<file path="config.mk">
export PLATFORM = asap7
export DESIGN_NAME = fetch_unit
export DESIGN_NICKNAME = d
export VERILOG_FILES = /design/src/rtl/core_defines.sv /design/src/rtl/fetch_queue.sv /design/src/rtl/fetch_unit.sv
export SDC_FILE = /design/constraint.sdc
export NUM_CORES = 1
export LEC_CHECK = 0
export ABC_AREA = 1
export BUFFER_PORTS_ARGS = -buffer_cell BUFx4_ASAP7_75t_R
export CORE_MARGIN = 1.2
export CORE_UTILIZATION = 50
export CORNER = BC
export DETAILED_ROUTE_END_ITERATION = 8
export PLACE_DENSITY = 0.77
export SETUP_SLACK_MARGIN = 20.0
export SYNTH_ARGS = -nofsm -noshare
export SYNTH_HDL_FRONTEND = slang
export SYNTH_HIERARCHICAL = 1
export SYNTH_MINIMUM_KEEP_SIZE = 0
export SYNTH_SLANG_ARGS = --single-unit
export TNS_END_PERCENT = 30
</file>
<file path="constraint.sdc">
# times in ps, capacitances in fF
create_clock -name clock -period 230 [get_ports clock]
set_input_delay 23 -clock clock [delete_from_list [all_inputs] [get_ports clock]]
set_output_delay 23 -clock clock [all_outputs]
set_load 10 [all_outputs]
</file>
<file path="src/rtl/core_defines.sv">
// Shared core definitions: data width, reset vector, NOP encoding and the fetch-queue entry.
package core_defines;

  localparam int XLEN = 32;
  localparam logic [XLEN-1:0] DEFAULT_RESET_PC = 32'h0000_0000;
  localparam logic [XLEN-1:0] INSTR_NOP = 32'h0000_0013;

  typedef struct packed {
    logic [XLEN-1:0] pc;
    logic [XLEN-1:0] instr;
  } fetch_entry_t;

  // Sequential successor; wraps modulo 2^32.
  function automatic logic [XLEN-1:0] next_pc(input logic [XLEN-1:0] pc);
    return pc + XLEN'(4);
  endfunction

endpackage

</file>
<file path="src/rtl/fetch_queue.sv">
// Synchronous FIFO of fetch entries with flush; head entry read from registered storage.
module fetch_queue
  import core_defines::*;
#(
  parameter int DEPTH = 2,
  parameter int PW    = $clog2(DEPTH),
  parameter int CW    = $clog2(DEPTH) + 1
) (
  input  logic         clock,
  input  logic         reset,
  input  logic         push,
  input  logic         pop,
  input  logic         flush,
  input  fetch_entry_t din,
  output fetch_entry_t dout,
  output logic [CW-1:0] count,
  output logic         full,
  output logic         empty
);

  fetch_entry_t  mem [DEPTH];
  logic [PW-1:0] rd_ptr;
  logic [PW-1:0] wr_ptr;

  // Storage is not reset; occupancy alone decides which entries are live.
  always_ff @(posedge clock) begin
    if (push) begin
      mem[wr_ptr] <= din;
    end
  end

  // Pointer width equals log2(DEPTH), so increments wrap modulo DEPTH for free.
  always_ff @(posedge clock) begin
    if (reset || flush) begin
      rd_ptr <= '0;
      wr_ptr <= '0;
      count  <= '0;
    end else begin
      if (push) wr_ptr <= wr_ptr + PW'(1);
      if (pop)  rd_ptr <= rd_ptr + PW'(1);
      count <= count + CW'(push) - CW'(pop);
    end
  end

  assign dout  = mem[rd_ptr];
  assign full  = (count == CW'(DEPTH));
  assign empty = (count == '0);

endmodule

</file>
<file path="src/rtl/fetch_unit.sv">
// Fetch-stage front end: owns the PC, captures icache words into fetch_queue, hands {pc, instr, pc+4} to decode.
// Optional FETCH_PERF_EN adds perf_fetched / perf_stall event counters.
module fetch_unit
  import core_defines::*;
#(
  parameter logic [31:0] RESET_PC = DEFAULT_RESET_PC,
  parameter int          FQ_DEPTH = 2
) (
  input  logic        clock,
  input  logic        reset,
  output logic [31:0] icache_addr,
  input  logic [31:0] icache_instr,
  input  logic        redirect_valid,
  input  logic [31:0] redirect_pc,
  input  logic        id_ready,
  output logic        id_valid,
  output logic [31:0] id_instr,
  output logic [31:0] id_pc,
  output logic [31:0] id_pc4
`ifdef FETCH_PERF_EN
  ,
  output logic [31:0] perf_fetched,
  output logic [31:0] perf_stall
`endif
);

  localparam int CW = $clog2(FQ_DEPTH) + 1;

  logic [31:0]   pc;
  logic          push;
  logic          pop;
  logic [CW-1:0] q_count;
  logic          q_full;
  logic          q_empty;
  fetch_entry_t  q_din;
  fetch_entry_t  q_head;

  // Handshake: decode takes the head when id_valid & id_ready in the same cycle;
  // id_valid never depends on id_ready. A pop during a redirect is still a
  // completed transfer from decode's point of view; the flush then drops the rest.
  assign pop  = id_valid & id_ready;
  assign push = ~redirect_valid & (~q_full | pop);

  assign icache_addr = pc;
  assign q_din       = '{pc: pc, instr: icache_instr};

  always_ff @(posedge clock) begin
    if (reset) begin
      pc <= RESET_PC;
    end else if (redirect_valid) begin
      pc <= {redirect_pc[31:2], 2'b00};
    end else if (push) begin
      pc <= next_pc(pc);
    end
  end

  fetch_queue #(
    .DEPTH (FQ_DEPTH)
  ) u_queue (
    .clock (clock),
    .reset (reset),
    .push  (push),
    .pop   (pop),
    .flush (redirect_valid),
    .din   (q_din),
    .dout  (q_head),
    .count (q_count),
    .full  (q_full),
    .empty (q_empty)
  );

  // Outputs read as zero while the queue is empty so stale storage never leaks.
  assign id_valid = (q_count != '0);
  assign id_pc    = q_empty ? 32'h0 : q_head.pc;
  assign id_instr = q_empty ? 32'h0 : q_head.instr;
  assign id_pc4   = q_empty ? 32'h0 : next_pc(q_head.pc);

`ifdef FETCH_PERF_EN
  always_ff @(posedge clock) begin
    if (reset) begin
      perf_fetched <= '0;
      perf_stall   <= '0;
    end else begin
      if (push) perf_fetched <= perf_fetched + 32'd1;
      if (q_full && !pop && !redirect_valid) perf_stall <= perf_stall + 32'd1;
    end
  end
`endif

endmodule

</file>
<file path="asap7_excerpts/config.mk">
# From asap7/config.mk (excerpt)
# A value set with ?= is a default, which the design's own settings replace.
export DONT_USE_CELLS          = *x1p*_ASAP7* *xp*_ASAP7*
export DONT_USE_CELLS          += SDF* ICG*
export IO_PLACER_H             ?= M4
export IO_PLACER_V             ?= M5
export MIN_ROUTING_LAYER       ?= M2
export MIN_CLK_ROUTING_LAYER   ?= M4
export MAX_ROUTING_LAYER       ?= M7
</file>
<file path="asap7_excerpts/tech.lef">
# From asap7/lef/asap7_tech_1x_201209.lef (excerpt)
LAYER M1
  TYPE ROUTING ;
  DIRECTION VERTICAL ;
  PITCH 0.036 ;
  WIDTH 0.018 ;
END M1
LAYER M2
  TYPE ROUTING ;
  DIRECTION HORIZONTAL ;
  WIDTH 0.018 ;
  PITCH 0.045 0.036 ;
END M2
LAYER M3
  TYPE ROUTING ;
  DIRECTION VERTICAL ;
  PITCH 0.036 ;
  WIDTH 0.018 ;
END M3
LAYER M4
  TYPE ROUTING ;
  DIRECTION HORIZONTAL ;
  PITCH 0.048 ;
  WIDTH 0.024 ;
END M4
LAYER M5
  TYPE ROUTING ;
  DIRECTION VERTICAL ;
  PITCH 0.048 ;
  WIDTH 0.024 ;
END M5
LAYER M6
  TYPE ROUTING ;
  DIRECTION HORIZONTAL ;
  PITCH 0.064 ;
  WIDTH 0.032 ;
END M6
LAYER M7
  TYPE ROUTING ;
  DIRECTION VERTICAL ;
  PITCH 0.064 ;
  WIDTH 0.032 ;
  TYPE ROUTING ;
  DIRECTION VERTICAL ;
END M7
# From asap7/lef/asap7sc7p5t_28_R_1x_220121a.lef (excerpt)
SITE asap7sc7p5t
  CLASS CORE ;
  SIZE 0.054 BY 0.270 ;
END asap7sc7p5t
</file>
<file path="asap7_excerpts/setRC.tcl">
# From asap7/setRC.tcl (excerpt)
# kohm/um and fF/um, for estimates until the routed wires are extracted.
set_layer_rc -layer M2 -resistance 4.62311E-02 -capacitance 1.84542E-01
set_layer_rc -layer M3 -resistance 3.63251E-02 -capacitance 1.53955E-01
set_layer_rc -layer M4 -resistance 2.03083E-02 -capacitance 1.89434E-01
set_layer_rc -layer M5 -resistance 1.93005E-02 -capacitance 1.71593E-01
set_layer_rc -layer M6 -resistance 1.18619E-02 -capacitance 1.76146E-01
set_layer_rc -layer M7 -resistance 1.25311E-02 -capacitance 1.47030E-01
set_wire_rc -signal -resistance 3.23151E-02 -capacitance 1.73323E-01
set_wire_rc -clock -resistance 5.13971E-02 -capacitance 1.44549E-01
</file>
<file path="asap7_excerpts/cells.lib">
/* Parts of the Liberty data used for synthesis and timing (excerpt, values as in the source). It
   holds, for a selection of cell families, the type with the most total area after synthesis (run
   1). Some cells of the worst setup path after layout (run 1) are included. Some of that path's
   arcs have their delay table, with only the index points near the path's slews and loads. Of an
   arc's conditions, only those that set its delay on the path are kept. Further tables are
   examples, with their first few index points only. All files have the units and conditions of the
   first. Other cells, attributes and tables are omitted. */
/* asap7/lib/NLDM/asap7sc7p5t_AO_RVT_FF_nldm_211120.lib.gz */
library (asap7sc7p5t_AO_RVT_FF_nldm_211120) {
  delay_model : table_lookup;
  capacitive_load_unit (1,ff);
  leakage_power_unit : "1pW";
  time_unit : "1ps";
  voltage_unit : "1V";
  nom_temperature : 0;
  nom_voltage : 0.77;
  operating_conditions (PVT_0P77V_0C) {
    process : 1;
    temperature : 0;
    voltage : 0.77;
  }
  lu_table_template (delay_template_7x7_x1) {
    variable_1 : input_net_transition;
    variable_2 : total_output_net_capacitance;
  }
  cell (AO21x1_ASAP7_75t_R) {
    area : 0.08748;
    leakage_power () {
      value : 82.0151;
    }
    pin (Y) {
      direction : output;
      function : "(A1 * A2) + (B)";
    }
    pin (A1) {
      direction : input;
      capacitance : 0.620008;
    }
    pin (A2) {
      direction : input;
      capacitance : 0.634173;
    }
    pin (B) {
      direction : input;
      capacitance : 0.634463;
    }
  }
  cell (AO21x2_ASAP7_75t_R) {
    area : 0.10206;
    pin (Y) {
      direction : output;
      function : "(A1 * A2) + (B)";
      timing () {
        related_pin : "B";
        timing_sense : positive_unate;
        timing_type : combinational;
        when : "(!A1 * A2)";
        cell_fall (delay_template_7x7_x1) {
          index_1 ("10, 20, 40");
          index_2 ("2.88, 5.76");
          values ( \
            "21.7976, 25.9234", \
            "24.0298, 28.1465", \
            "27.9075, 32.0717" \
          );
        }
      }
    }
    pin (A1) {
      direction : input;
      capacitance : 0.619635;
    }
    pin (A2) {
      direction : input;
      capacitance : 0.635558;
    }
    pin (B) {
      direction : input;
      capacitance : 0.635811;
    }
  }
}
/* asap7/lib/NLDM/asap7sc7p5t_INVBUF_RVT_FF_nldm_220122.lib.gz */
library (asap7sc7p5t_INVBUF_RVT_FF_nldm_211120) {
  lu_table_template (delay_template_7x7_x1) {
    variable_1 : input_net_transition;
    variable_2 : total_output_net_capacitance;
  }
  cell (BUFx12f_ASAP7_75t_R) {
    area : 0.26244;
    pin (Y) {
      direction : output;
      function : "A";
      timing () {
        related_pin : "A";
        timing_sense : positive_unate;
        timing_type : combinational;
        cell_rise (delay_template_7x7_x1) {
          index_1 ("5, 10");
          index_2 ("5.76, 11.52");
          values ( \
            "11.7695, 13.6289", \
            "13.2901, 15.1454" \
          );
        }
      }
    }
    pin (A) {
      direction : input;
      capacitance : 2.60175;
    }
  }
  cell (INVx2_ASAP7_75t_R) {
    area : 0.05832;
    pin (Y) {
      direction : output;
      function : "!A";
      timing () {
        related_pin : "A";
        timing_sense : negative_unate;
        timing_type : combinational;
        cell_fall (delay_template_7x7_x1) {
          index_1 ("20, 40");
          index_2 ("2.88, 5.76");
          values ( \
            "9.84565, 14.151", \
            "12.6278, 18.3764" \
          );
        }
      }
    }
    pin (A) {
      direction : input;
      capacitance : 1.32045;
    }
  }
}
/* asap7/lib/NLDM/asap7sc7p5t_OA_RVT_FF_nldm_211120.lib.gz */
library (asap7sc7p5t_OA_RVT_FF_nldm_211120) {
  lu_table_template (delay_template_7x7_x1) {
    variable_1 : input_net_transition;
    variable_2 : total_output_net_capacitance;
  }
  cell (OA21x2_ASAP7_75t_R) {
    area : 0.10206;
    leakage_power () {
      value : 118.393;
    }
    pin (Y) {
      direction : output;
      function : "(A1 * B) + (A2 * B)";
    }
    pin (A1) {
      direction : input;
      capacitance : 0.618357;
    }
    pin (A2) {
      direction : input;
      capacitance : 0.64849;
    }
    pin (B) {
      direction : input;
      capacitance : 0.636321;
    }
  }
  cell (OAI21x1_ASAP7_75t_R) {
    area : 0.11664;
    pin (Y) {
      direction : output;
      function : "(!A1 * !A2) + (!B)";
      timing () {
        related_pin : "A1";
        timing_sense : negative_unate;
        timing_type : combinational;
        cell_fall (delay_template_7x7_x1) {
          index_1 ("10, 20");
          index_2 ("0.72, 1.44");
          values ( \
            "6.50992, 8.20331", \
            "7.56468, 9.48916" \
          );
        }
      }
    }
    pin (A1) {
      direction : input;
      capacitance : 1.23921;
    }
    pin (A2) {
      direction : input;
      capacitance : 1.07892;
    }
    pin (B) {
      direction : input;
      capacitance : 1.37889;
    }
  }
}
/* asap7/lib/NLDM/asap7sc7p5t_SIMPLE_RVT_FF_nldm_211120.lib.gz */
library (asap7sc7p5t_SIMPLE_RVT_FF_nldm_250407) {
  lu_table_template (delay_template_7x7) {
    variable_1 : input_net_transition;
    variable_2 : total_output_net_capacitance;
  }
  power_lut_template (power_template_7x7) {
    variable_1 : input_transition_time;
    variable_2 : total_output_net_capacitance;
  }
  cell (AND2x4_ASAP7_75t_R) {
    area : 0.1458;
    pin (Y) {
      direction : output;
      function : "(A * B)";
      timing () {
        related_pin : "B";
        timing_sense : positive_unate;
        timing_type : combinational;
        cell_fall (delay_template_7x7) {
          index_1 ("10, 20, 40");
          index_2 ("2.88, 5.76");
          values ( \
            "15.0591, 17.2763", \
            "18.1853, 20.4022", \
            "22.8465, 25.1844" \
          );
        }
      }
    }
    pin (A) {
      direction : input;
      capacitance : 1.12829;
    }
    pin (B) {
      direction : input;
      capacitance : 1.0873;
    }
  }
  cell (NAND2x1_ASAP7_75t_R) {
    area : 0.08748;
    cell_leakage_power : 73.0228;
    leakage_power () {
      value : 73.0228;
    }
    pin (Y) {
      direction : output;
      function : "(!A) + (!B)";
    }
    pin (A) {
      direction : input;
      capacitance : 1.07898;
    }
    pin (B) {
      direction : input;
      capacitance : 1.08055;
    }
  }
  cell (NAND2x2_ASAP7_75t_R) {
    area : 0.1458;
    pin (Y) {
      direction : output;
      function : "(!A) + (!B)";
      timing () {
        related_pin : "B";
        timing_sense : negative_unate;
        timing_type : combinational;
        cell_rise (delay_template_7x7) {
          index_1 ("10, 20");
          index_2 ("1.44, 2.88, 5.76");
          values ( \
            "7.92297, 10.0419, 14.0515", \
            "10.1703, 12.9648, 17.418" \
          );
        }
      }
    }
    pin (A) {
      direction : input;
      capacitance : 2.09909;
    }
    pin (B) {
      direction : input;
      capacitance : 2.22176;
    }
  }
  cell (NOR2x1_ASAP7_75t_R) {
    area : 0.08748;
    cell_leakage_power : 45.8729;
    leakage_power () {
      value : 45.8729;
    }
    pin (Y) {
      direction : output;
      function : "(!A * !B)";
      timing () {
        related_pin : "B";
        timing_sense : negative_unate;
        timing_type : combinational;
        cell_fall (delay_template_7x7) {
          index_1 ("5, 10, 20");
          index_2 ("0.72, 1.44");
          values ( \
            "5.76459, 7.58798", \
            "7.09374, 9.07232", \
            "8.81029, 11.4265" \
          );
        }
      }
      internal_power () {
        related_pin : "B";
        rise_power (power_template_7x7) {
          index_1 ("5, 10");
          index_2 ("0.72, 1.44, 2.88");
          values ( \
            "0.582777, 0.596245, 0.607077", \
            "0.567803, 0.578972, 0.593691" \
          );
        }
      }
    }
    pin (A) {
      direction : input;
      capacitance : 1.08944;
    }
    pin (B) {
      direction : input;
      capacitance : 1.10419;
    }
  }
}
/* asap7/lib/NLDM/asap7sc7p5t_SEQ_RVT_FF_nldm_220123.lib */
library (asap7sc7p5t_SEQ_RVT_FF_nldm_220123) {
  power_lut_template (passive_power_template_7x1) {
    variable_1 : input_transition_time;
  }
  cell (DFFHQNx1_ASAP7_75t_R) {
    area : 0.2916;
    leakage_power () {
      value : 150.698;
    }
    pin (QN) {
      direction : output;
      function : "IQN";
    }
    pin (CLK) {
      direction : input;
      capacitance : 0.52201;
      internal_power () {
        when : "(!D * !QN)";
        fall_power (passive_power_template_7x1) {
          index_1 ("5, 10");
          values ( \
            "0.729938, 0.724046" \
          );
        }
      }
    }
    pin (D) {
      direction : input;
      capacitance : 0.62135;
    }
    ff (IQN,IQNN) {
      clocked_on : "CLK";
      next_state : "!D";
    }
  }
}
</file>
======== Word-level counts from Yosys, hierarchy flattened ========
Memory sizes are Yosys's and may differ from the RTL's. A register that Yosys moved wholly into a read port is not among the register bits.
Cells that the tools add are included.
Widths: inputs -> output; s select.
word-level totals
  logic and storage cells ................. 32
  memories ................................ 1
  bits in writable memories ............... 128
  register bits ........................... 36
  output and inout port bits .............. 129
  input port bits ......................... 68
cells by class
  equal/unequal tests ..................... 1
  reduce and logical (&&, ||, !) cells .... 5
  multiplexer cells ....................... 9
  bitwise operators ....................... 5
  add/subtract/negate cells ............... 6
memory list
  memory       words  width  read ports  clocked after Yosys merged registers in  write ports  RTL line           RTL
  u_queue.mem  2      64     1           1                                        1            fetch_queue.sv:21  fetch_entry_t mem [DEPTH];
operators by type and width
  kind                   count
  $mux 32                5
  $add 32x3->32 const B  2
  $mux 1                 4
  $reduce_bool 2->1      2
  $add 1x1->1 const B    2
  $add 2x1->2            1
  $and 1x1->1            2
  $eq 2x2->1 const B     1
  $logic_not 2->1        1
  $not 1->1              2
  $reduce_or 2->1        1
  $sub 2x1->2            1
  $logic_or 1x1->1       1
  $or 1x1->1             1

======== Longest topological paths before layout ========
Gate-level depths: netlist (run 1).
  word-level depth ........................ 6
  mapped depth ............................ 14
  depth with buffers taken out ............ 11

======== By module ========
Netlist (run 1), hierarchy kept.
by module, submodules not included
  module       area an instance (sq um)  instances  cells an instance  sequential area each (sq um)
  fetch_queue  83.777                    1          652                38.783
  fetch_unit   57.824                    1          554                8.748

======== Least setup slack after synthesis (run 1) ========
Ideal clock, no wire load.
  path type ............................... reg2reg
  start ................................... reg u_queue.count[0]
  end ..................................... mem u_queue/mem[1][50] in the netlist's numbering
  data required time ...................... 214.7 ps
  clock period less this slack ............ 286.3 ps
  stages on the path, launching flop included .. 15
  slack ................................... -56.3 ps
  buffers on the path ..................... 3
  data arrival time ....................... 271.0 ps
  library setup time ...................... 15.3 ps
  path through ............................ DFFHQNx1 INVx1 INVx2 NAND2x2 NAND2x2 NAND2x2 NAND2x2 INVx6 BUFx12f INVx3 OR2x6 BUFx12f BUFx12f NAND2x1 OA21x2
between the ends
  longest elaborated chain between the ends .. 6
  elaborated cells on any way between the ends .. 8
  those cells by class .................... eq/ne: 1; mux: 2; bitwise: 4; reduce/logical: 1
ends and longest elaborated chain
  element                       RTL line           RTL
  start, declared               fetch_queue.sv:16  output logic [CW-1:0] count,
  start signal, assigned        fetch_queue.sv:41  count <= count + CW'(push) - CW'(pop);
  $reduce_bool 2->1             fetch_unit.sv:73   assign id_valid = (q_count != '0);
  via id_valid                  fetch_unit.sv:16   output logic id_valid,
  $and 1x1->1                   fetch_unit.sv:41   assign pop = id_valid & id_ready;
  $or 1x1->1                    fetch_unit.sv:42   assign push = ~redirect_valid & (~q_full | pop);
  $and 1x1->1                   fetch_unit.sv:42
  via push                      fetch_unit.sv:30   logic push;
  $mux 1                        fetch_queue.sv:27  if (push) begin
  $mux 1 (not written as such)  fetch_queue.sv:28  mem[wr_ptr] <= din;
  end, declared                 fetch_queue.sv:21
The timed path passes the listed nets, and every way through them passes these cells.

======== Use of the excerpt's cells after synthesis (run 1) ========
cells by type
  cell              count  area of all instances (sq um)
  DFFHQNx1          163    47.531
  NOR2x1            211    18.458
  AO21x1            147    12.860
  NAND2x1           138    12.072
  OA21x2            89     9.083
  OAI21x1           22     2.566
  BUFx12f           7      1.837
  NAND2x2           7      1.021
  INVx2             4      0.233
  other types (29)  418    35.940
  total             1,206  141.601

======== Cell delays on the worst setup path of the routed design (run 1) ========
Extracted parasitics: loads include the wires, and delays are computed at the effective capacitance, not at the whole load.
launch
  path type ............................... reg2out
  clock arrival at the launching flip-flop .. 62.1 ps
arc by arc
  cell      timing arc  edge in and out  wire delay to the input (ps)  input slew (ps)  load capacitance (fF)  cell delay (ps)
  DFFHQNx3  CLK to QN   rise to rise     0.0                           12.1             4.61                   52.2
  BUFx6f    A to Y      rise to rise     0.6                           24.8             3.84                   16.6
  BUFx12f   A to Y      rise to rise     0.5                           8.0              7.89                   13.0
  NOR2x1    B to Y      rise to fall     1.0                           9.2              0.96                   7.5
  AO21x2    B to Y      fall to fall     0.1                           12.5             3.02                   22.5
  AND2x4    B to Y      fall to fall     0.2                           12.2             2.07                   15.1
  AND3x4    A to Y      fall to fall     0.1                           6.1              6.33                   19.7
  NAND2x2   A to Y      fall to rise     1.3                           14.4             7.78                   19.2
  INVx2     A to Y      rise to fall     0.8                           29.8             3.00                   11.3
  NAND2x2   B to Y      fall to rise     0.2                           14.3             3.22                   11.7
  OAI21x1   A1 to Y     rise to fall     0.3                           14.8             1.17                   8.1
  NAND2x1   B to Y      fall to rise     0.1                           11.6             2.34                   12.8
  NOR2x2    B to Y      rise to fall     0.2                           22.5             2.12                   10.3
  BUFx6f    A to Y      fall to fall     0.5                           13.0             10.24                  17.5
at the end point
  data arrival time ....................... 306.7 ps
  data required time ...................... 207.0 ps
  slack ................................... -99.7 ps

==> run summary, run 1 <==
Post-Layout Cell Count: 1745
Post-DP Area: 169 um2
Nets: 1678
Worst-Margin Slew: 61.5 ps
Residual DRC: 0
Mean routed wirelength per cell: 1.89 um
Synth Warn #: 33
Via density: 6.47
Crit path cell chain: BUFx6f -> BUFx12f -> NOR2x1 -> AO21x2 -> AND2x4 -> AND3x4 -> NAND2x2 -> INVx2 -> NAND2x2 -> OAI21x1 -> NAND2x1 -> NOR2x2 -> BUFx6f
Dpl cells: 1567
Crit-path max cell delay: 52 ps
Vias in the first global route: 10600
Pin count of the biggest net entering global routing: 41
RR Startpoint: u_queue/count[0]
Max VDD drop: 7.60 mV
Routed via count: 11300
RSZ-0062 raised after global routing: true
Sequential share of the synthesized area: 33.6%
First-pass GRT wire length: 5180 um
P per Cell Area: 19900 nW/um2
Routability congestion estimate: 0.563
Crit Path Max Fanout: 6
Worst path slowest cell: DFFHQNx3
Status: finished with violations
Top Ports: 197
Core footprint: 276 um2
Post-Syn Instances: 1206
GRT Overall Usage: 10.7%
CP Launch Type: flip-flop
Clk Latency, worst-skew pair: 64 ps
Tmin final: 330 ps
Sw Pwr: 1.22 mW
Setup CP Type: flip-flop to primary output
Logic pwr share: 32.2%
Final critical-path share of the clock period: 143%
Clock Sink Count: 163
Final worst slack: -99.7 ps
CTS Buf Count: 17
I/O Buffers: 192
Max_cap viols: 0
Clock slew at reported path FFs: 15 ps
Worst Skew: 4.47 ps
Synthesized flop and latch total: 163
Die width: 19.2 um
TritonRoute pass-1 iters: 5
Core Rows: 61
Final Core Density: 70.6%
CP delay by family, top: simple AND/OR/NAND/NOR gates
Crit end category: primary output
# diodes: 0
Unique masters post-synth: 38
Max clock buf depth: 2
Initial Util: 51.4%
Total wire length: 3300 um
WHS Endpoint: icache_addr[7]
Leakage: 137 nW
Min-Delay Path Class: input pin to flip-flop
Synth Cell Area: 142 um2
Syn_area_per_cell: 0.117 um2
Overflow after GRT: 0
Clock root cell: BUFx4
WP buf/inv: 4
Final hold slack: 0.924 ps
Clock share of power: 28.5%
Switch share: 31.3%
Int Pwr: 2.67 mW
R2r setup slk: -9 ps
Hold_sp: redirect_pc[7]
Pins over their slew limit: 0
Failing checks: setup timing
Die area: 370 um2
CTS tree: done
Reg-to-reg endpoint: u_queue/mem[1][3]
Detail Placement HPWL: 2410 um
Fmax: 3030 MHz
Critical Path RT: 207 ps
Hold Path Depth: 5
Area Growth Syn to Fin: 37.5%
Worst slew margin relative to its limit: 80.8%
Final Hold Viols: 0
Fraction of registers with async set/reset: 0%
Flop pwr share: 39.4%
Setup violators final: 120
Iter 0 DRT Violations: 177
Post-route cell area: 195 um2
Final antenna-violating net count: 0
Fraction of layout cells with a size suffix above 1: 47.3%
H-Tree Depth: 4
Worst R2R Path Depth: 13
Top FF cell, synth: DFFHQNx1
Arrival time at the worst endpoint: 307 ps
Tot Pwr: 3.88 mW
Die height: 19.2 um
==> power by group through the flow <==
stage                     registers (mW)  clock network, mW  logic [mW]
after CTS                           1.53               1.11        1.22
final                               1.53               1.10        1.25
after global placement              1.55                  0        1.11
after floorplan                     1.54                  0       0.858
after global routing                1.54               1.14        1.30
after detailed placement            1.55                  0        1.12
==> cells in the mapped netlist, types with 11 or more instances <==
| library cell | number | area [um2] |
|---|---|---|
| NOR2x1 | 211 | 18.5 |
| DFFHQNx1 | 163 | 47.5 |
| AO21x1 | 147 | 12.9 |
| NAND2x1 | 138 | 12.1 |
| INVx1 | 132 | 5.77 |
| OA21x2 | 89 | 9.08 |
| AND2x2 | 81 | 7.09 |
| BUFx2 | 39 | 2.84 |
| AOI21x1 | 38 | 4.43 |
| AND3x1 | 30 | 2.62 |
| OAI21x1 | 22 | 2.57 |
| XOR2x2 | 15 | 2.41 |
| NAND3x1 | 14 | 2.25 |
| AOI22x1 | 11 | 1.60 |
==> cell usage in the layout, fill, tap and decap left out, types with 5 or more instances in the layout <==
| cell type | instances |
|---|---|
| BUFx6f | 77 |
| OA21x2 | 89 |
| AND2x4 | 6 |
| NAND2x1 | 114 |
| BUFx10 | 18 |
| AOI21x1 | 38 |
| BUFx12f | 11 |
| INVx3 | 9 |
| BUFx3 | 86 |
| INVx1 | 117 |
| NOR2x2 | 11 |
| BUFx4 | 141 |
| AOI22x1 | 11 |
| AND2x2 | 74 |
| XOR2x2 | 15 |
| NAND3x1 | 12 |
| NAND2x2 | 31 |
| TIELOx1 | 6 |
| AO21x2 | 19 |
| DFFHQNx1 | 161 |
| AND4x1 | 6 |
| OAI21x1 | 22 |
| BUFx2 | 128 |
| INVx2 | 13 |
| AND3x4 | 8 |
| AND3x1 | 21 |
| NOR2x1 | 203 |
| NOR3x1 | 5 |
| AO21x1 | 128 |
| BUFx4f | 5 |
==> flip-flops by register name (all words and copies together) (netlist names), named ones only <==
signal          count
u_queue/wr_ptr      1
u_queue/rd_ptr      1
u_queue/mem       128
u_queue/count       2
icache_addr        30
==> metal layers <==
layer | up-vias | GRT usage, % | wire length, um
M4 | 99 | 2.87 | 308
M1 | 4632 | - | -
M2 | 5949 | 25.1 | 1310
M3 | 616 | 21.7 | 1590
M7 | - | 0 | 0
M6 | 0 | 0 | 0
M5 | 2 | 2.50 | 95
==> stage by stage <==
| step | worst slack [ps] | TNS (ps) |
|---|---|---|
| 2_1_floorplan | -42.5 | -5195 |
| 3_3_place_gp | -33.1 | -662 |
| 6_report | -99.7 | -4975 |
| 5_1_grt | -111 | -5990 |
| 3_5_place_dp | -35.7 | -713 |
| 4_1_cts | -101 | -5084 |
==> cells by family (layout without fill, tap and decap cells) <==
| family | after synthesis | count (layout) | share of synthesized area [%] |
|---|---|---|---|
| other | 1 | 6 | 0.0309 |
| xor gates and xnor gates | 15 | 15 | 1.70 |
| DFF | 163 | 163 | 33.6 |
| AOI/OAI and AO/OA | 314 | 314 | 22.3 |
| and+or+nand+nor | 507 | 507 | 32.9 |
| buffers and inverters | 206 | 618 | 9.49 |
==> worst max-delay path by stage <==
| stage | from | end | cells past startpoint |
|---|---|---|---|
| 2_1_floorplan | u_queue/count[0] | u_queue/mem[1][50] | 14 |
| 3_3_place_gp | flip-flop | id_pc4[20] | 12 |
| 3_5_place_dp | flip-flop | id_pc4[20] | 12 |
| 4_1_cts | flip-flop | id_pc4[20] | 13 |
| 5_1_grt | flip-flop | id_pc4[20] | 13 |
| 6_report | flip-flop | id_pc4[20] | 13 |
==> what timing repair did <==
action	CTS	global route
resized for setup	194	47
cloned	2	1
setup buffers	9	8
hold endpoints to repair	93	6
hold buffers	120	6
pin swaps	42	22
endpoints found under the setup margin	158	221
==> worst min-delay path: stages <==
cell	delay [ps]
BUFx2	10
BUFx4	17
BUFx2	13
NAND2x1	7
AOI21x1	7
==> layout make-up <==
class / count / area (um2)
Multi-Input combinational cell: 836 / 84.4
Sequential cell: 163 / 47.6
Tap cell: 122 / 3.56
Fill cell: 1322 / 80.9
Inverter: 140 / 6.74
Tie cell: 6 / 0.262
Clock inverter: 7 / 0.642
Clock buffer: 25 / 5.29
Timing Repair Buffer: 446 / 46.3
Note: power is estimated with default switching activity, not from simulation.
==> run 2: changes to the inputs <==
RECOVER_POWER = 25   (was unset)
SKIP_CTS_REPAIR_TIMING = 1   (was unset)
==> run 2 against run 1 <==
Net effect:
- the flow still finishes with violations (setup timing)
- clock power about the same
- final area down 2.7%
- sequential power about the same
- fmax increased by 0.88%
- die area stayed put
- clock-buffer cell count did not move
- cell count fell by 0.46%
- worst hold slack gained 2.5 ps
- global-route usage fell by 0.82 points
- via count decreased by 1.3%
- critical path type unchanged
- largest cell class unchanged
- largest power group unchanged
==> run summary, run 2 (same netlist as run 1, synthesis figures left out) <==
Core Rows: 61 (unchanged)
H-Tree Depth: 4 (unchanged)
Final Hold Viols: 0 (unchanged)
Arrival time at the worst endpoint: 304 ps (-3 ps)
Iter 0 DRT Violations: 158 (-11%)
Nets: 1670 (-0.48%)
P per Cell Area: 20200 nW/um2 (+1.5%)
Post-route cell area: 189 um2 (-2.7%)
M2 Wirelength: 1320 um (+0.77%)
Setup CP Type: flip-flop to primary output
Fmax: 3060 MHz (+0.88%)
Largest register by flop count: u_queue/mem
Final antenna-violating net count: 0 (unchanged)
Most common cell after layout, fill and taps aside: NOR2x1
Post-Layout Cell Count: 1737 (-0.46%)
Max clock buf depth: 2 (unchanged)
Final worst slack: -96.8 ps (+2.87 ps)
Max VDD drop: 7.71 mV (+1.4%)
Worst slack, placed: -35.7 ps (unchanged)
Crit Path Max Fanout: 6 (unchanged)
Initial Util: 51.4% (unchanged)
Status: finished with violations
Pins over their slew limit: 0 (unchanged)
Worst-Margin Slew: 63.4 ps (+1.98 ps)
Die area: 370 um2 (unchanged)
Residual DRC: 0 (unchanged)
Vias in the first global route: 9731 (-8.1%)
Leakage: 129 nW (-6.2%)
Worst R2R Path Depth: 13 (unchanged)
Top Ports: 197 (unchanged)
Total wire length: 3220 um (-2.6%)
RR Startpoint: u_queue/count[0]
Final critical-path share of the clock period: 142% (-1.2 points)
CTS Buf Count: 17 (unchanged)
First-pass GRT wire length: 4750 um (-8.3%)
Flop pwr share: 39.7% (+0.3 points)
Detail Placement HPWL: 2410 um (unchanged)
Clock share of power: 28.9% (+0.4 points)
WL M3: 1540 um (-3.1%)
Worst setup endpoint: id_pc4[25]
GRT Overall Usage: 9.91% (-0.82 points)
Worst Skew: 4.17 ps (-0.300 ps)
Via density: 6.42 (-0.85%)
Crit path cell chain: BUFx2 -> AO21x2 -> BUFx3 -> AND3x4 -> AND2x4 -> BUFx6f -> NAND3x1 -> AND2x2 -> NOR3x1 -> BUFx6f
Clock Sink Count: 163 (unchanged)
RSZ-0062 raised after global routing: true
Final hold slack: 3.39 ps (+2.47 ps)
Max_cap viols: 0 (unchanged)
CTS tree: done
Logic pwr share: 31.4% (-0.8 points)
Routability congestion estimate: 0.563 (unchanged)
Switch share: 31.1% (-0.18 points)
Worst slew margin relative to its limit: 80.2% (-0.62 points)
Setup violators final: 156 (+30%)
Post-DP Area: 169 um2 (unchanged)
Mean routed wirelength per cell: 1.85 um (-2.2%)
TritonRoute pass-1 iters: 3 (-2)
R2r setup slk: -16 ps (-7 ps)
Min-Delay Path Class: input pin to flip-flop
Overflow after GRT: 0 (unchanged)
Clock root cell: BUFx4
# diodes: 0 (unchanged)
Clk Latency, worst-skew pair: 64 ps (about the same)
CP Launch Type: flip-flop
Area Growth Syn to Fin: 33.8%
Routed via count: 11200 (-1.3%)
Failing checks: setup timing
Sw Pwr: 1.19 mW (-1.9%)
Dpl cells: 1567 (unchanged)
I/O Buffers: 192 (unchanged)
Routed wl M4: 279 um (-9.4%)
Pin count of the biggest net entering global routing: 41 (unchanged)
Critical Path RT: 207 ps (about the same)
Core footprint: 276 um2 (unchanged)
Die width: 19.2 um (unchanged)
Crit-path max cell delay: 60 ps (+8 ps)
Crit end category: primary output
Tmin final: 327 ps (-2.87 ps)
Max reg flops: 128 (unchanged)
Clock slew at reported path FFs: 13 ps (about the same)
Reg-to-reg endpoint: u_queue/mem[1][13]
Int Pwr: 2.64 mW (-1.0%)
Most frequent cells in the layout: 207 x NOR2x1, 161 x DFFHQNx1, 144 x BUFx2, 143 x BUFx4, 132 x AO21x1
Fraction of layout cells with a size suffix above 1: 44.9% (-2.4 points)
Die height: 19.2 um (unchanged)
Most Frequent Cell on Critical Path: BUFx6f
Worst path slowest cell: DFFHQNx3
## run 2: changes by cell type in the layout (fill, tap and decap cells not counted), sizes merged
cell / delta
BUF: -8
## run 2: cell type report
type / count / area (um2)
tap: 122 / 3.56
clock buffer: 25 / 5.29
fill: 1362 / 86.3
timing repair buffer: 438 / 43.2
inverter: 140 / 6.59
sequential: 163 / 47.6
tie: 6 / 0.262
clock inverter: 7 / 0.642
multi-input combinational: 836 / 82.3
## run 2: per-stage QoR
step                      setup TNS [ps]  total power [mW]  utilization [%]
final                              -5451              3.83             68.7
after global routing               -7100              3.92             68.7
after CTS                          -5778              3.75             63.5
after detailed placement            -713              2.67             61.4
after global placement              -662              2.66             61.4
after floorplan                    -5195              2.40                -
## run 2: critical path: cells and delay by family, from the launching register on
family / cells / cell delay, ps
buffers and inverters: 4 / 72
DFF: 1 / 60
and+or+nand+nor: 5 / 82
AOI/OAI and AO/OA: 1 / 22
## run 2: per-layer routing
| layer | global-route usage (%) | vias up | share of wire (%) |
|---|---|---|---|
| M1 | - | 4618 | - |
| M2 | 23.8 | 5877 | 41 |
| M3 | 19.1 | 566 | 48 |
| M4 | 3.17 | 90 | 8.7 |
| M5 | 2.35 | 0 | 2.4 |
| M6 | 0 | 0 | 0 |
| M7 | 0 | - | 0 |
## run 2: power groups by stage
stage	combinational, mW	sequential (mW)	clock [mW]
global placement	1.11	1.55	0
CTS	1.12	1.52	1.11
floorplan	0.858	1.54	0
global route	1.25	1.53	1.14
finish	1.20	1.52	1.11
detailed placement	1.12	1.55	0
## run 2: worst min path at each step
stage | from | endpoint | slack (ps) | cells after the start
floorplan | redirect_pc[11] | icache_addr[11] | 26 | 2
CTS | icache_instr[2] | u_queue/mem[0][2] | -23 | 2
detailed placement | redirect_pc[7] | icache_addr[7] | 45 | 3
global route | icache_instr[3] | u_queue/mem[0][3] | 1 | 4
finish | redirect_pc[16] | icache_addr[16] | 3 | 5
global placement | icache_addr[4] | icache_addr[4] | 44 | 1
==> run 3: changes to the inputs <==
CELL_PAD_IN_SITES_DETAIL_PLACEMENT = 1   (was unset)
CELL_PAD_IN_SITES_GLOBAL_PLACEMENT = 2   (was unset)
CORE_UTILIZATION = 32   (was 50)
HOLD_SLACK_MARGIN = 5.0   (was unset)
PLACE_DENSITY = unset   (was 0.77)
PLACE_DENSITY_LB_ADDON = 0.1   (was unset)
==> run 3 against run 2 <==
Net effect:
- clock power fell by 12%
- combinational power rose by 8%
- register-to-register slack barely moved
- clock skew fell by 0.63 ps
- worst setup slack got worse by 1.3 ps
- sequential share of layout area fell by 1.5 points
- via count rose by 1.4%
- clock-buffer cell count did not move
- sequential power barely moved
- fmax fell by 0.39%
- highest routed layer unchanged
- critical endpoint is now id_pc4[24]
- flip-flop and latch count did not move
- the run still ends with setup timing unresolved
==> run summary, run 3 (same netlist as run 1, synthesis figures left out) <==
Status: finished with violations
Failing checks: setup timing
Largest register by flop count: u_queue/mem
Crit Path Max Fanout: 6 (unchanged)
Most Used Layer, Global Route: M2
Total wire length: 3860 um (+20%)
Fmax: 3050 MHz (-0.39%)
Final worst slack: -98.1 ps (-1.29 ps)
Tmin final: 328 ps (+1.29 ps)
Setup TNS: -5836 ps (-385 ps)
Min-Delay Path Class: input pin to flip-flop
Final Hold Viols: 0 (unchanged)
Arrival time at the worst endpoint: 305 ps (about the same)
Leakage: 145 nW (+12%)
Critical Path RT: 207 ps (about the same)
Mean routed wirelength per cell: 2.09 um (+13%)
Pins over their slew limit: 0 (unchanged)
Max_cap viols: 0 (unchanged)
Worst slew margin relative to its limit: 68.3% (-12 points)
Routed via count: 11300 (+1.4%)
Clk Latency, worst-skew pair: 64 ps (about the same)
Worst setup endpoint: id_pc4[24]
Dpl cells: 1617 (+3.2%)
H-Tree Depth: 4 (unchanged)
Routability congestion estimate: 0.522 (-7.3%)
Die width: 23.4 um (+22%)
Iter 0 DRT Violations: 151 (-4.4%)
Max VDD drop: 7.22 mV (-6.3%)
Most common cell after layout, fill and taps aside: BUFx2
Final critical-path share of the clock period: 143% (+0.56 points)
Nets: 1751 (+4.9%)
Crit-path max cell delay: 51 ps (-9 ps)
Max reg flops: 128 (unchanged)
Pin count of the biggest net entering global routing: 29 (-29%)
CTS Buf Count: 17 (unchanged)
Vias in the first global route: 10100 (+3.9%)
Routing usage on M2: 19.6% (-4.2 points)
Layout filler cell count: 2958 (+120%)
TritonRoute pass-1 iters: 4 (+1)
Overflow after GRT: 0 (unchanged)
GR Layer Usage M4: 2.35% (-0.82 points)
Worst-Margin Slew: 101 ps (+37.9 ps)
Worst R2R Path Depth: 12 (-1)
Worst Skew: 3.53 ps (-0.634 ps)
R2r setup slk: -15 ps (about the same)
Clock root cell: BUFx4
M2 Wirelength: 1770 um (+34%)
GRT Overall Usage: 8.02% (-1.9 points)
Most frequent cells in the layout: 206 x BUFx2, 196 x NOR2x1, 161 x DFFHQNx1, 133 x NAND2x1, 130 x AO21x1
WL M3: 1810 um (+17%)
Crit end category: primary output
I/O Buffers: 192 (unchanged)
Max clock buf depth: 2 (unchanged)
Setup CP Type: flip-flop to primary output
P per Cell Area: 18800 nW/um2 (-6.9%)
RR Startpoint: u_queue/count[0]
Setup violators final: 157 (+0.64%)
Initial Util: 32.5% (-19 points)
Most Frequent Cell on Critical Path: BUFx6f
Residual DRC: 0 (unchanged)
Clock slew at reported path FFs: 13 ps (about the same)
Post-Layout Cell Count: 1849 (+6.4%)
Crit path cell chain: BUFx6f -> BUFx12f -> NOR2x1 -> AO21x2 -> AND2x4 -> AND3x4 -> BUFx6f -> NAND2x2 -> BUFx6f -> OR4x1 -> AND3x1 -> BUFx6f
Detail Placement HPWL: 2910 um (+21%)
Reg-to-reg endpoint: u_queue/mem[1][28]
Worst path slowest cell: DFFHQNx3
Area Growth Syn to Fin: 42.5%
Final antenna-violating net count: 0 (unchanged)
Core footprint: 436 um2 (+58%)
Die height: 23.4 um (+22%)
Core Rows: 77 (+26%)
CP Launch Type: flip-flop
Clock Sink Count: 163 (unchanged)
RSZ-0062 raised after global routing: true
# diodes: 0 (unchanged)
First-pass GRT wire length: 5590 um (+18%)
CTS tree: done
Final Core Density: 46.3% (-22 points)
Die area: 549 um2 (+49%)
Top Ports: 197 (unchanged)
Via density: 6.12 (-4.7%)
M3 usage: 15.0% (-4.1 points)
Routed wl M4: 172 um (-38%)
Fraction of layout cells with a size suffix above 1: 49.0% (+4.1 points)
-- run 3: changes by cell type in the layout (fill, tap and decap cells not counted), sizes merged --
cell  change
BUF      +81
INV       -1
-- run 3: routing by layer --
layer / part of all wire [%] / vias to the layer above
M7: 0 / -
M6: 0 / 0
M5: 2.8 / 0
M4: 4.5 / 107
M3: 47 / 334
M2: 46 / 6093
M1: - / 4778
-- run 3: layout make-up --
cell class	instances	area, um2	area share [%]
repair buffers	519	53.6	26.6
tie cells	6	0.262	0.130
inverters	140	6.78	3.36
multi-input cells	836	84.0	41.6
clock buffers	25	4.56	2.26
well taps	154	4.49	2.23
clock inverters	6	0.510	0.253
flip-flops and latches	163	47.6	23.6
-- run 3: power by group --
part	leakage, nW	switching [mW]	internal, mW	total (mW)
Clock	4.62	0.424	0.557	0.981
Combinational	115	0.623	0.675	1.30
Sequential	25.2	0.159	1.36	1.52
-- run 3: worst min path at each step --
| stage | start | endpoint | slack [ps] | cells past startpoint |
|---|---|---|---|---|
| floorplan | redirect_pc[11] | icache_addr[11] | 26 | 2 |
| global placement | redirect_pc[11] | icache_addr[11] | 44 | 3 |
| detailed placement | redirect_pc[11] | icache_addr[11] | 45 | 3 |
| CTS | icache_instr[21] | u_queue/mem[0][21] | -34 | 2 |
| global route | icache_instr[21] | u_queue/mem[0][21] | 7 | 5 |
| finish | redirect_pc[11] | icache_addr[11] | 12 | 6 |
-- run 3: critical path: cells and delay by family, from the launching register on --
family | cells | cell delay (ps)
simple gates | 6 | 88
buf+inv | 5 | 78
flops | 1 | 51
compound gates | 1 | 16
-- run 3: metrics by stage --
step | power [mW] | instance area (um2) | hold WS (ps) | setup WS (ps)
after detailed placement | 2.71 | 171 | 44.9 | -37.2
after CTS | 3.68 | 177 | -33.9 | -109
final | 3.80 | 202 | 12.0 | -98.1
after global placement | 2.70 | 171 | 44.3 | -34.9
after floorplan | 2.40 | 143 | 26.1 | -42.5
after global routing | 3.92 | 202 | 7.34 | -111
